[src/rtl/jtag_pkg.sv]
// Shared types for the JTAG debug block: AXI master sequencer states and response codes.
package jtag_pkg;

    // Five-state sequencer: idle, write address+data, write response, read address, read data
    typedef enum logic [2:0] {
        ST_IDLE    = 3'd0,
        ST_WR      = 3'd1,
        ST_WR_RESP = 3'd2,
        ST_RD_ADDR = 3'd3,
        ST_RD_DATA = 3'd4
    } axi_ctrl_fsm_t;

    typedef enum logic [1:0] {
        RESP_OKAY   = 2'b00,
        RESP_EXOKAY = 2'b01,
        RESP_SLVERR = 2'b10,
        RESP_DECERR = 2'b11
    } axi_resp_t;

    // Reported when a transaction is aborted because the slave stopped answering
    localparam axi_resp_t TIMEOUT_RESP = RESP_SLVERR;

endpackage

[src/rtl/jtag_axi_master_ctrl.sv]
// Runs one AXI4-Lite transaction per start pulse from the JTAG data registers and
// keeps sticky status plus read data for capture back into the shift register.
module jtag_axi_master_ctrl
    import jtag_pkg::*;
#(
    parameter int ADDR_WIDTH     = 32,
    parameter int DATA_WIDTH     = 32,
    parameter int TIMEOUT_CYCLES = 1024
) (
    input  logic                    tck,
    input  logic                    trst,
    input  logic                    start_i,
    input  logic                    write_i,
    input  logic [ADDR_WIDTH-1:0]   addr_i,
    input  logic [DATA_WIDTH-1:0]   wdata_i,
    input  logic [DATA_WIDTH/8-1:0] wstrb_i,
    output logic                    busy_o,
    output logic                    done_o,
    output logic [1:0]              resp_o,
    output logic                    timeout_o,
    output logic                    overrun_o,
    output logic [DATA_WIDTH-1:0]   rdata_o,
    output logic [15:0]             txn_cnt_o,
    output logic [ADDR_WIDTH-1:0]   m_axi_awaddr,
    output logic [2:0]              m_axi_awprot,
    output logic                    m_axi_awvalid,
    input  logic                    m_axi_awready,
    output logic [DATA_WIDTH-1:0]   m_axi_wdata,
    output logic [DATA_WIDTH/8-1:0] m_axi_wstrb,
    output logic                    m_axi_wvalid,
    input  logic                    m_axi_wready,
    input  logic [1:0]              m_axi_bresp,
    input  logic                    m_axi_bvalid,
    output logic                    m_axi_bready,
    output logic [ADDR_WIDTH-1:0]   m_axi_araddr,
    output logic [2:0]              m_axi_arprot,
    output logic                    m_axi_arvalid,
    input  logic                    m_axi_arready,
    input  logic [DATA_WIDTH-1:0]   m_axi_rdata,
    input  logic [1:0]              m_axi_rresp,
    input  logic                    m_axi_rvalid,
    output logic                    m_axi_rready
);

    localparam logic [15:0] TMO_LIMIT = TIMEOUT_CYCLES[15:0];

    axi_ctrl_fsm_t state, state_nxt;

    logic [ADDR_WIDTH-1:0]   addr_q;
    logic [DATA_WIDTH-1:0]   wdata_q;
    logic [DATA_WIDTH/8-1:0] wstrb_q;
    logic                    aw_done, w_done;
    logic [15:0]             tcnt;
    logic [15:0]             tcnt_inc;
    logic                    accept, aw_hs, w_hs, complete, tmo_hit;

    // Channel outputs are pure decodes of the registered state, so a reset drops them at once
    assign busy_o        = (state != ST_IDLE);
    assign m_axi_awaddr  = addr_q;
    assign m_axi_araddr  = addr_q;
    assign m_axi_awprot  = 3'b000;
    assign m_axi_arprot  = 3'b000;
    assign m_axi_wdata   = wdata_q;
    assign m_axi_wstrb   = wstrb_q;
    assign m_axi_awvalid = (state == ST_WR) && !aw_done;
    assign m_axi_wvalid  = (state == ST_WR) && !w_done;
    assign m_axi_bready  = (state == ST_WR_RESP);
    assign m_axi_arvalid = (state == ST_RD_ADDR);
    assign m_axi_rready  = (state == ST_RD_DATA);

    // State register
    always_ff @(posedge tck) begin
        if (trst) state <= ST_IDLE;
        else      state <= state_nxt;
    end

    // Next-state decode; a timeout overrides any channel progress, but not a completion
    always_comb begin
        state_nxt = state;
        accept    = (state == ST_IDLE) && start_i;
        aw_hs     = m_axi_awvalid && m_axi_awready;
        w_hs      = m_axi_wvalid && m_axi_wready;
        complete  = ((state == ST_WR_RESP) && m_axi_bvalid) ||
                    ((state == ST_RD_DATA) && m_axi_rvalid);
        tcnt_inc  = tcnt + 16'd1;
        tmo_hit   = (TIMEOUT_CYCLES != 0) && (state != ST_IDLE) &&
                    (tcnt_inc == TMO_LIMIT) && !complete;
        case (state)
            ST_IDLE:    if (start_i) state_nxt = write_i ? ST_WR : ST_RD_ADDR;
            ST_WR:      if ((aw_done || aw_hs) && (w_done || w_hs)) state_nxt = ST_WR_RESP;
            ST_WR_RESP: if (m_axi_bvalid) state_nxt = ST_IDLE;
            ST_RD_ADDR: if (m_axi_arready) state_nxt = ST_RD_DATA;
            ST_RD_DATA: if (m_axi_rvalid) state_nxt = ST_IDLE;
            default:    state_nxt = ST_IDLE;
        endcase
        if (tmo_hit) state_nxt = ST_IDLE;
    end

    // Request latch, per-channel handshake tracking, timeout counter and sticky status
    always_ff @(posedge tck) begin
        if (trst) begin
            addr_q    <= '0;
            wdata_q   <= '0;
            wstrb_q   <= '0;
            aw_done   <= 1'b0;
            w_done    <= 1'b0;
            tcnt      <= '0;
            done_o    <= 1'b0;
            timeout_o <= 1'b0;
            overrun_o <= 1'b0;
            resp_o    <= 2'b00;
            rdata_o   <= '0;
            txn_cnt_o <= '0;
        end else if (accept) begin
            addr_q    <= addr_i;
            wdata_q   <= wdata_i;
            wstrb_q   <= wstrb_i;
            aw_done   <= 1'b0;
            w_done    <= 1'b0;
            tcnt      <= '0;
            done_o    <= 1'b0;
            timeout_o <= 1'b0;
            overrun_o <= 1'b0;
            resp_o    <= 2'b00;
        end else if (state != ST_IDLE) begin
            tcnt <= tcnt_inc;
            if (start_i) overrun_o <= 1'b1;
            if (aw_hs)   aw_done   <= 1'b1;
            if (w_hs)    w_done    <= 1'b1;
            if (complete) begin
                done_o    <= 1'b1;
                txn_cnt_o <= txn_cnt_o + 16'd1;
                if (state == ST_RD_DATA) begin
                    resp_o  <= m_axi_rresp;
                    rdata_o <= m_axi_rdata;
                end else begin
                    resp_o  <= m_axi_bresp;
                end
            end else if (tmo_hit) begin
                done_o    <= 1'b1;
                timeout_o <= 1'b1;
                resp_o    <= TIMEOUT_RESP;
                txn_cnt_o <= txn_cnt_o + 16'd1;
            end
        end
    end

endmodule

[config.mk]
export PLATFORM = asap7
export DESIGN_NAME = jtag_axi_master_ctrl
export DESIGN_NICKNAME = d
export VERILOG_FILES = /design/src/rtl/jtag_pkg.sv /design/src/rtl/jtag_axi_master_ctrl.sv
export SDC_FILE = /design/constraint.sdc
export NUM_CORES = 1
export LEC_CHECK = 0
export ABC_AREA = 1
export BUFFER_PORTS_ARGS = -buffer_cell BUFx4_ASAP7_75t_R
export CORE_MARGIN = 1
export CORE_UTILIZATION = 30
export CORNER = TC
export CTS_CLUSTER_SIZE = 10
export DETAILED_ROUTE_END_ITERATION = 10
export SYNTH_ARGS = -nofsm -noshare
export SYNTH_HDL_FRONTEND = slang
export SYNTH_SLANG_ARGS = --single-unit
[constraint.sdc]
# times in ps, capacitances in fF
create_clock -name tck -period 630 [get_ports tck]
set_input_delay 63 -clock tck [delete_from_list [all_inputs] [get_ports tck]]
set_output_delay 63 -clock tck [all_outputs]
set_load 0.5 [all_outputs]
======== Word level (Yosys, flattened, before mapping) ========
Cells that the tools add are included.
storage, ports and cells
  register bits ........................... 142
  bits of input ports ..................... 113
  output and inout bits ................... 165
  logic and storage cells ................. 70
cells by class
  add/sub/neg operators ................... 2
  equality and inequality tests ........... 10
  multiplexer cells ....................... 14
  bitwise operators ....................... 2
  reduce and logical (&&, ||, !) cells .... 29
operators by type and width
  operator                                                count
  adder 16 x 1 -> 16 bit (second input constant)          2
  two-way mux 16 bit                                      2
  == test 16 x 11 -> 1 bit (second input constant)        1
  two-way mux 3 bit                                       5
  one-hot mux 3 bit (5 select lines)                      1
  logical AND 1 bit                                       10
  two-way mux 2 bit                                       4
  AND reduction 2 bit                                     4
  == test 3 x 2 -> 1 bit (second input constant)          2
  inequality test 2 bit (second input constant)           3
  AND reduction 3 bit                                     2
  AND reduction 5 bit                                     1
  inequality test 2 x 1 -> 1 bit (second input constant)  2
  AND reduction 4 bit                                     1
  OR reduction 2 bit                                      2
  == test 3 x 1 -> 1 bit (second input constant)          1
  == test 3 bit (second input constant)                   1
  logical NOT 1 bit                                       3
  logical NOT 3 bit                                       1
  logical OR 1 bit                                        3
  nonzero test 3 bit                                      1
  two-way mux 1 bit                                       2
  NOT 1 bit                                               2
  nonzero test 2 bit                                      1

======== Logic depth before layout (Yosys ltp) ========
Gate-level depths: netlist of the first run.
  depth after elaboration ................. 7
  mapped depth ............................ 12
  depth with buffers taken out ............ 11

======== Least setup slack after synthesis of the first run ========
OpenSTA, ideal clock, no wires.
  kind .................................... reg-to-reg
  from .................................... register tcnt[2]
  to ...................................... register txn_cnt_o[9]
  setup time .............................. 21.5 ps
  arrival ................................. 342.4 ps
  required time ........................... 608.5 ps
  slack ................................... 266.1 ps
  stages on the path, launching flop included .. 11
  buffers on the path ..................... 1
  period minus slack after synthesis ...... 363.9 ps
  path through ............................ DFFHQNx1 NOR2x2 NAND2x2 NOR3x1 XOR2x2 NAND2x1 NOR3x1 AOI21x1 BUFx6f NAND2x1 AOI21x1
on the way
  longest elaborated chain between the ends .. 6
ends and longest elaborated chain
  what                           RTL line                     text
  start: declaration             jtag_axi_master_ctrl.sv:53   logic [15:0] tcnt;
  start signal: assignment       jtag_axi_master_ctrl.sv:126  tcnt <= tcnt_inc;
  adder 16 x 1 -> 16 bit         jtag_axi_master_ctrl.sv:85   tcnt_inc = tcnt + 16'd1;
  == test 16 x 11 -> 1 bit       jtag_axi_master_ctrl.sv:87   (tcnt_inc == TMO_LIMIT) && !complete;
  logical AND 1 bit              jtag_axi_master_ctrl.sv:86   tmo_hit = (TIMEOUT_CYCLES != 0) && (state != ST_IDLE) &&
  logical AND 1 bit              jtag_axi_master_ctrl.sv:87
  nonzero test 2 bit (no line)   --
  AND reduction 3 bit (no line)  --
  end signal: assignment         jtag_axi_master_ctrl.sv:132  txn_cnt_o <= txn_cnt_o + 16'd1;
  end signal: assignment         jtag_axi_master_ctrl.sv:143  txn_cnt_o <= txn_cnt_o + 16'd1;
  end: declaration               jtag_axi_master_ctrl.sv:23   output logic [15:0] txn_cnt_o,
Every way passes these cells.
A chain may end at the register's enable or synchronous reset.

======== Final worst setup path of the first run ========
  from .................................... register state[0]
  to ...................................... output port busy_o
on the way
  longest elaborated chain between the ends .. 1
ends and longest elaborated chain
  what                      RTL line                    text
  start: declaration        jtag_axi_master_ctrl.sv:47  axi_ctrl_fsm_t state, state_nxt;
  start signal: assignment  jtag_axi_master_ctrl.sv:74  else state <= state_nxt;
  nonzero test 3 bit        jtag_axi_master_ctrl.sv:58  assign busy_o = (state != ST_IDLE);
  end: declaration          jtag_axi_master_ctrl.sv:17  output logic busy_o,
Every way passes these cells.

==> impl_metrics.ini, run 1 <==
[run_status]
outcome = finished, final reports clean

[cts]
clk_path_buf_depth = 2
clock_latency_ps = 85
hold_buffers = 0
clkSinkCount = 142
cts-root-buf = BUFx4
cts_tree = done
cts_resized = 0
path_clk_slew_ps = 16
htreeDepth = 4
post-cts-setup-buffer-count = 0
cts_made_buffers = 17

[floorplan]
row_count = 67
dieWidth_um = 20.3
die_area_um2 = 412
core_um2 = 330
pin_count = 278
dieHeight_um = 20.3
initial_utilization = 0.304

[sta]
period_needed_ps = 441
slew_headroom = 0.387
slew_violations = 0
rsz0062_at_grt = no
worst_slew_pin_slew_ps = 196
finalClockSkew_ps = 5.46
post-route-period-util = 0.700
fmax_mhz = 2270
hold_viol = 0
setup_viol = 0
finalSetupTns_ps = 0

[job]
cap_violations = 0

[placed_design]
port_buffers = 271
gp_congestion = 0.551
dpl.hpwl_um = 1850

[grt]
grt_pass1_wl_um = 3710
grt_pass1_vias = 6998
grt_usage = 0.0717
grt_overflow = 0
grt_max_degree = 68

[route]
vias = 7331
vias_per_cell = 6.16
wl_per_cell_um = 2.07
drtIter0Drc = 88
routed_wl_um = 2460
drc = 0
wl_m2_um = 969
dr_wl_m3_um = 1090
m4WireLength_um = 202
drt_first_pass_iters = 3
drtAntennaViolNets = 0

[hold_path]
hold_path_class = in -> reg
hold_depth = 2
whs_endpoint = m_axi_wdata[6]$_SDFFE_PP0P_
hp-start = wdata_i[6]

[yosys]
syn_area_um2 = 100
yosysSeqAreaShare = 0.413
netlist_instances = 820
ys_warn_count = 1
yosysUniqueCellTypes = 25
avgSynthCellArea_um2 = 0.122
yosys_register_bits = 142

[final_layout]
final_cell_mix = 272 x BUFx4, 158 x OA21x2, 153 x INVx1, 142 x DFFHQNx1, 86 x NAND2x1
n_antenna_cell = 0
area_growth_pct = 32.4
layout-drive-gt1-share = 0.511
final_common_cell = BUFx4
finish.net_count = 1157

[critical_path]
cp-end-kind = primary output
regToRegSetupSlack_ps = 191
r2r_cells = 10
cp_max_fo = 17
crit_arrival_ps = 378
regToRegEndpoint = txn_cnt_o[4]$_SDFFE_PP0P_
criticalPathCategory = reg -> out
reg2reg_from = state[2]$_SDFFE_PP0P_
cp.required_ps = 567
cp-start-kind = flip-flop

[pwr]
switching_power_w = 0.000208
ir_drop_mv = 1.86
internal_power_w = 0.000608
power.density_nw_per_um2 = 6150
power_frac_comb = 0.251
leakage_nw = 136
seqPwrFrac = 0.393
finalPower_w = 0.000816
pwr-share-clk = 0.355
power.share.switching = 0.254
## through the flow
| stage | cell area (µm²) | utilization | std cells | hold WS, ps | worst slack (ps) |
|---|---|---|---|---|---|
| after global routing | 133 | 0.402 | 1191 | 1.16 | 161 |
| after detailed placement | 127 | 0.385 | 1159 | 55.3 | 185 |
| final | 133 | 0.402 | 1191 | 9.01 | 189 |
| after floorplan | 101 | - | 825 | 52.1 | 266 |
| after CTS | 133 | 0.402 | 1191 | 4.47 | 185 |
| after global placement | 127 | 0.385 | 1159 | 53.9 | 195 |
## cells in the mapped netlist
master | number | area (µm²)
BUFx2 | 75 | 5.47
DFFHQNx1 | 142 | 41.4
NOR2x1 | 56 | 4.90
OR2x2 | 2 | 0.175
OA211x2 | 36 | 4.20
NOR3x1 | 7 | 1.12
XNOR2x2 | 2 | 0.321
AO21x1 | 6 | 0.525
NOR2x2 | 3 | 0.437
INVx1 | 155 | 6.78
TIELOx1 | 1 | 0.0437
OR3x1 | 2 | 0.175
AO22x1 | 1 | 0.131
INVx2 | 2 | 0.117
NAND2x1 | 86 | 7.52
OAI21x1 | 17 | 1.98
AND3x1 | 8 | 0.700
AOI21x1 | 21 | 2.45
OA21x2 | 158 | 16.1
BUFx6f | 2 | 0.292
OAI22x1 | 2 | 0.292
AND2x2 | 8 | 0.700
NAND3x1 | 10 | 1.60
XOR2x2 | 16 | 2.57
NAND2x2 | 2 | 0.292
## cell families (layout without fill, tap and decap cells)
logic type / after synthesis / in the layout / synth area share
compound gates: 241 / 241 / 0.256
xor+xnor: 18 / 18 / 0.0288
buf+inv: 234 / 466 / 0.126
flops: 142 / 142 / 0.413
other cells: 1 / 6 / 0.000436
simple gates: 184 / 184 / 0.176
## routing by layer
layer	vias to the layer above	share of wire	global-route usage
M1	2985	-	-
M2	3771	0.39	0.157
M5	0	0.083	0.0377
M4	187	0.082	0.0263
M7	-	0	0
M3	388	0.44	0.133
M6	0	0	0
## power by group through the flow
stage / sequential, W / clock, W / combinational (W)
floorplan: 0.000329 / 0 / 0.000133
global placement: 0.000330 / 0 / 0.000206
detailed placement: 0.000330 / 0 / 0.000207
CTS: 0.000321 / 0.000296 / 0.000208
global route: 0.000322 / 0.000304 / 0.000216
finish: 0.000321 / 0.000290 / 0.000205
## state kept, by name, indices dropped and copies added (netlist names), 2 cells and up
register and count:
m_axi_araddr 32, m_axi_wdata 32, rdata_o 32, tcnt 16
txn_cnt_o 16, m_axi_wstrb 4, state 3, resp_o 2
## layout make-up
type                            instances  area (µm²)
Fill cell                            1611         197
Multi-Input combinational cell        443        46.2
Sequential cell                       142        41.4
Timing Repair Buffer                  277        28.2
Inverter                              157        6.93
Clock buffer                           27        5.44
Tap cell                              134        3.91
Clock inverter                          5       0.394
Tie cell                                6       0.262
## critical path, cell delays in order, from the launching register on
cell      delay, ps
DFFHQNx1         69
NAND2x1          31
NOR2x1           58
INVx1            84
BUFx4            49
## how the worst max path moves through the flow
stage	start	end	cells after the start
global route	state[2]$_SDFFE_PP0P_	txn_cnt_o[1]$_SDFFE_PP0P_	10
global placement	state[2]$_SDFFE_PP0P_	txn_cnt_o[8]$_SDFFE_PP0P_	10
CTS	state[0]$_SDFFE_PP0P_	busy_o	4
floorplan	tcnt[2]$_SDFFE_PP0P_	txn_cnt_o[9]$_SDFFE_PP0P_	10
finish	state[0]$_SDFFE_PP0P_	busy_o	4
detailed placement	state[2]$_SDFFE_PP0P_	txn_cnt_o[0]$_SDFFE_PP0P_	10
(Power assumes the default switching activity.)
==> run 2, diff against run 1 <==
==> constraint.sdc (replaced) <==
# times in ps, capacitances in fF
create_clock -name tck -period 380 [get_ports tck]
set_input_delay 38 -clock tck [delete_from_list [all_inputs] [get_ports tck]]
set_output_delay 38 -clock tck [all_outputs]
set_load 0.5 [all_outputs]
==> impl_metrics.ini, run 2 (synthesis results as in run 1) <==
[critical_path]
cp_num_buf_inv = 1
r2r_cells = 10
crit_arrival_ps = 428
crit_path_cell_trace = NOR2x2 -> NAND2x2 -> NOR3x1 -> XOR2x2 -> NAND2x1 -> NOR3x1 -> AOI21x1 -> BUFx6f -> NOR2x1 -> NOR2x1
cp-start-kind = flip-flop
cpLargestDelayFamily = simple AND/OR/NAND/NOR gates
cp_max_fo = 17
criticalPathCategory = reg -> reg
crit_slowest_cell = DFFHQNx1
critPathMaxStageDelay_ps = 70
cp-end-kind = flip-flop
cp.required_ps = 449
crit_cells = 10

[cts]
clk_path_buf_depth = 2
path_clk_slew_ps = 15
cts-root-buf = BUFx4
cts_tree = done
cts_made_buffers = 17
clock_latency_ps = 84
clkSinkCount = 142
htreeDepth = 4

[sta]
period_needed_ps = 359
worst_slew_pin_slew_ps = 220
slew_headroom = 0.314
setup_viol = 0
finalClockSkew_ps = 5.81
hold_viol = 0
rsz0062_at_grt = no
post-route-period-util = 0.946
slew_violations = 0
finalSetupTns_ps = 0
fmax_mhz = 2780

[final_layout]
area_growth_pct = 46.4
finish.net_count = 1347
fin_util = 0.445
n_antenna_cell = 0
final_cell_mix = 272 x BUFx4, 176 x BUFx2, 158 x OA21x2, 153 x INVx1, 142 x DFFHQNx1
multi_input_area_um2 = 46.3
seq_area_um2 = 41.4
layout-drive-gt1-share = 0.586
final_cell_area_um2 = 147
fillers = 1657
final_common_cell = BUFx4

[route]
vias_per_cell = 5.94
drt_first_pass_iters = 4
wl_per_cell_um = 1.88
routed_wl_um = 2590
drtIter0Drc = 132
vias = 8207
drc = 0
drtAntennaViolNets = 0

[floorplan]
dieWidth_um = 20.3
row_count = 67
core_um2 = 330
pin_count = 278
initial_utilization = 0.304
die_area_um2 = 412
dieHeight_um = 20.3

[pwr]
power.density_nw_per_um2 = 9360
leakage_nw = 151
ir_drop_mv = 3.33

[grt]
grt_pass1_wl_um = 4000
grt_max_degree = 65
grt_overflow = 0
grt_pass1_vias = 7944
grt_usage = 0.0758

[job]
cap_violations = 0

[run_status]
outcome = finished, final reports clean

[placed_design]
port_buffers = 271
gp_congestion = 0.560
post_dp_cell_area_um2 = 128
dpl.hpwl_um = 1880

[hold_path]
hold_path_class = in -> reg
hold_depth = 4
==> run 2: layout make-up <==
class / instances / share of cell area
flip-flops and latches: 142 / 0.282
multi-input cells: 443 / 0.315
tie cells: 6 / 0.00179
clock inverters: 6 / 0.00318
clock buffers: 26 / 0.0343
well taps: 134 / 0.0266
repair buffers: 467 / 0.290
inverters: 157 / 0.0471
==> run 2: worst min-delay path, delay by kind of cell <==
kind	cells	cell delay [ps]
AOI/OAI and AO/OA	2	29
and+or+nand+nor	1	12
buffers and inverters	1	23
==> run 2: timing repair <==
action / in CTS / in global routing
pin swaps: 0 / 1
hold buffers: 169 / 6
endpoints found under the setup margin: 1 / 1
setup buffers: 0 / 7
gates resized for setup: 1 / 0
hold endpoints to repair: 114 / 6
cloned: 0 / 0
==> run 2: report_power, final <==
| group | switching [W] | leakage, nW | internal (W) | total [W] |
|---|---|---|---|---|
| Clock | 0.000181 | 7.96 | 0.000277 | 0.000458 |
| Combinational | 0.000156 | 111 | 0.000229 | 0.000385 |
| Sequential | 0.0000197 | 31.7 | 0.000512 | 0.000532 |
==> run 2: path summary, 6_finish.rpt <==
path	start	end	slack (ps)
setup / recovery	tcnt[2]$_SDFFE_PP0P_	txn_cnt_o[0]$_SDFFE_PP0P_	21
hold / removal	m_axi_bresp[0]	resp_o[0]$_SDFFE_PP0P_	6
hold reg to reg	timeout_o$_SDFFE_PP0P_	timeout_o$_SDFFE_PP0P_	54
setup reg to reg	tcnt[2]$_SDFFE_PP0P_	txn_cnt_o[0]$_SDFFE_PP0P_	21
==> run 2: per-stage QoR <==
stage                     hold slack (ps)  total power, W  setup slack, ps  std cells
after floorplan                      48.7        0.000765             16.1        825
after global placement               54.7        0.000895             25.0       1167
after detailed placement             54.8        0.000895             22.6       1167
after CTS                          0.0823         0.00138             1.25       1368
after global routing                 1.82         0.00142             5.43       1381
final                                6.18         0.00137             20.5       1381
==> run 2: metal layers <==
layer | vias to the layer above | wire length (µm) | part of all wire | track usage
M7 | - | 0 | 0 | 0
M6 | 0 | 0 | 0 | 0
M5 | 0 | 154 | 0.059 | 0.0280
M4 | 179 | 243 | 0.094 | 0.0263
M3 | 454 | 1210 | 0.47 | 0.152
M2 | 4209 | 981 | 0.38 | 0.163
M1 | 3365 | - | - | -
==> run 3, diff against run 2 <==
--- a/config.mk
+++ b/config.mk
@@ -8,10 +8,11 @@
 export ABC_AREA = 1
 export BUFFER_PORTS_ARGS = -buffer_cell BUFx4_ASAP7_75t_R
 export CORE_MARGIN = 1
-export CORE_UTILIZATION = 30
+export CORE_UTILIZATION = 47
 export CORNER = TC
 export CTS_CLUSTER_SIZE = 10
 export DETAILED_ROUTE_END_ITERATION = 10
+export PLACE_DENSITY = 0.79
 export SYNTH_ARGS = -nofsm -noshare
 export SYNTH_HDL_FRONTEND = slang
 export SYNTH_SLANG_ARGS = --single-unit
==> impl_metrics.ini, run 3 (synthesis results as in run 1) <==
[floorplan]
core_um2 = 209
dieHeight_um = 16.6
initial_utilization = 0.481
pin_count = 278
die_area_um2 = 276
dieWidth_um = 16.6
row_count = 53

[hold_path]
hold_path_class = in -> reg

[grt]
grt_usage = 0.105
grt_max_degree = 69
grt_pass1_vias = 7753
grt_overflow = 0
grt_pass1_wl_um = 3790

[route]
routed.top_layer = M5
routed_wl_um = 2520
drt_first_pass_iters = 4
m4WireLength_um = 212
vias = 8396
dr_wl_m3_um = 1240
drc = 0
drtIter0Drc = 126
wl_m2_um = 911
wl_per_cell_um = 1.88
vias_per_cell = 6.28
drtAntennaViolNets = 0

[critical_path]
cp_num_buf_inv = 5
crit_slowest_cell = DFFHQNx1
crit_arrival_ps = 322
cp-start-kind = flip-flop
cp.required_ps = 342
cp_max_fo = 16
critPathMaxStageDelay_ps = 69
crit_path_cell_trace = INVx1 -> NOR2x1 -> BUFx3 -> INVx1 -> BUFx3 -> BUFx4
cpLargestDelayFamily = buffers and inverters
criticalPathCategory = reg -> out
regToRegSetupSlack_ps = 26
cp-end-kind = primary output

[pwr]
internal_power_w = 0.00102
power.density_nw_per_um2 = 9500
ir_drop_mv = 3.81
leakage_nw = 150
pwr-share-clk = 0.339
switching_power_w = 0.000362
power_frac_comb = 0.275
seqPwrFrac = 0.386
finalPower_w = 0.00138
power.share.switching = 0.262

[sta]
period_needed_ps = 360
post-route-period-util = 0.948
worst_slack_ps = 19.7
slew_violations = 0
worst_slew_pin_slew_ps = 207
rsz0062_at_grt = no
slew_headroom = 0.354
finalClockSkew_ps = 5.08
fmax_mhz = 2780
hold_viol = 0
finalSetupTns_ps = 0
setup_viol = 0

[cts]
clkSinkCount = 142
cts-root-buf = BUFx4
clock_latency_ps = 82
cts_resized = 0
cts_tree = done
path_clk_slew_ps = 16
clk_path_buf_depth = 2
cts_made_buffers = 17
htreeDepth = 4

[final_layout]
area_growth_pct = 44.7
final_cell_mix = 272 x BUFx4, 170 x BUFx2, 158 x OA21x2, 153 x INVx1, 142 x DFFHQNx1
layout-drive-gt1-share = 0.580
finish.net_count = 1333
fillers = 973
final_common_cell = BUFx4
fin_util = 0.696
n_antenna_cell = 0

[placed_design]
dpl.hpwl_um = 1690
gp_congestion = 0.561
port_buffers = 271
pre_cts_ws_ps = 27.2

[run_status]
outcome = finished, final reports clean

[job]
cap_violations = 0
## run 3: per-stage QoR
| stage | std cells | cell area (µm²) | hold WS (ps) |
|---|---|---|---|
| 6_report | 1338 | 145 | 5.28 |
| 5_1_grt | 1338 | 145 | 0.0633 |
| 3_5_place_dp | 1135 | 127 | 54.7 |
| 4_1_cts | 1284 | 141 | 0.0497 |
| 2_1_floorplan | 825 | 101 | 48.7 |
| 3_3_place_gp | 1135 | 127 | 54.7 |
## run 3: what timing repair did
item,4_1_cts,5_1_grt
hold buffers,118,52
setup buffers,0,2
endpoints found under the hold margin,114,52
endpoints found under the setup margin,0,1
## run 3: area by class of cell
cell class / instances / area, µm² / area share
multi-input combinational: 443 / 46.2 / 0.318
timing repair buffer: 453 / 41.6 / 0.286
sequential: 142 / 41.4 / 0.285
inverter: 157 / 6.93 / 0.0477
clock buffer: 22 / 4.86 / 0.0335
tap: 106 / 3.09 / 0.0213
clock inverter: 9 / 0.816 / 0.00563
tie: 6 / 0.262 / 0.00181
## run 3: worst register-to-register path, stage delays in order (launching register included)
cell,delay (ps)
DFFHQNx1,70
NOR2x2,26
NAND2x2,41
NOR3x1,49
XOR2x2,40
NAND2x1,13
NOR3x1,18
AOI21x1,18
BUFx6f,31
NAND2x1,19
AOI21x1,13
## run 3: power by group through the flow
stage / Combinational (W) / Clock (W) / Sequential [W]
after floorplan: 0.000221 / 0 / 0.000545
after global placement: 0.000342 / 0 / 0.000547
after detailed placement: 0.000343 / 0 / 0.000547
after CTS: 0.000366 / 0.000473 / 0.000533
after global routing: 0.000396 / 0.000486 / 0.000534
final: 0.000379 / 0.000467 / 0.000532
## run 3: path summary, 6_finish.rpt
path                                              from                      endpoint  cells after the start
worst max-delay path             state[2]$_SDFFE_PP0P_                        busy_o                      6
worst min register to register  timeout_o$_SDFFE_PP0P_        timeout_o$_SDFFE_PP0P_                      1
worst max register to register    tcnt[2]$_SDFFE_PP0P_    txn_cnt_o[15]$_SDFFE_PP0P_                     10
worst min-delay path                       wdata_i[29]  m_axi_wdata[29]$_SDFFE_PP0P_                      3
## run 3: layer usage
| layer | up-vias | GRT usage |
|---|---|---|
| M3 | 535 | 0.213 |
| M2 | 4340 | 0.231 |
| M6 | 0 | 0 |
| M1 | 3336 | - |
| M5 | 0 | 0.0377 |
| M4 | 185 | 0.0305 |
| M7 | - | 0 |
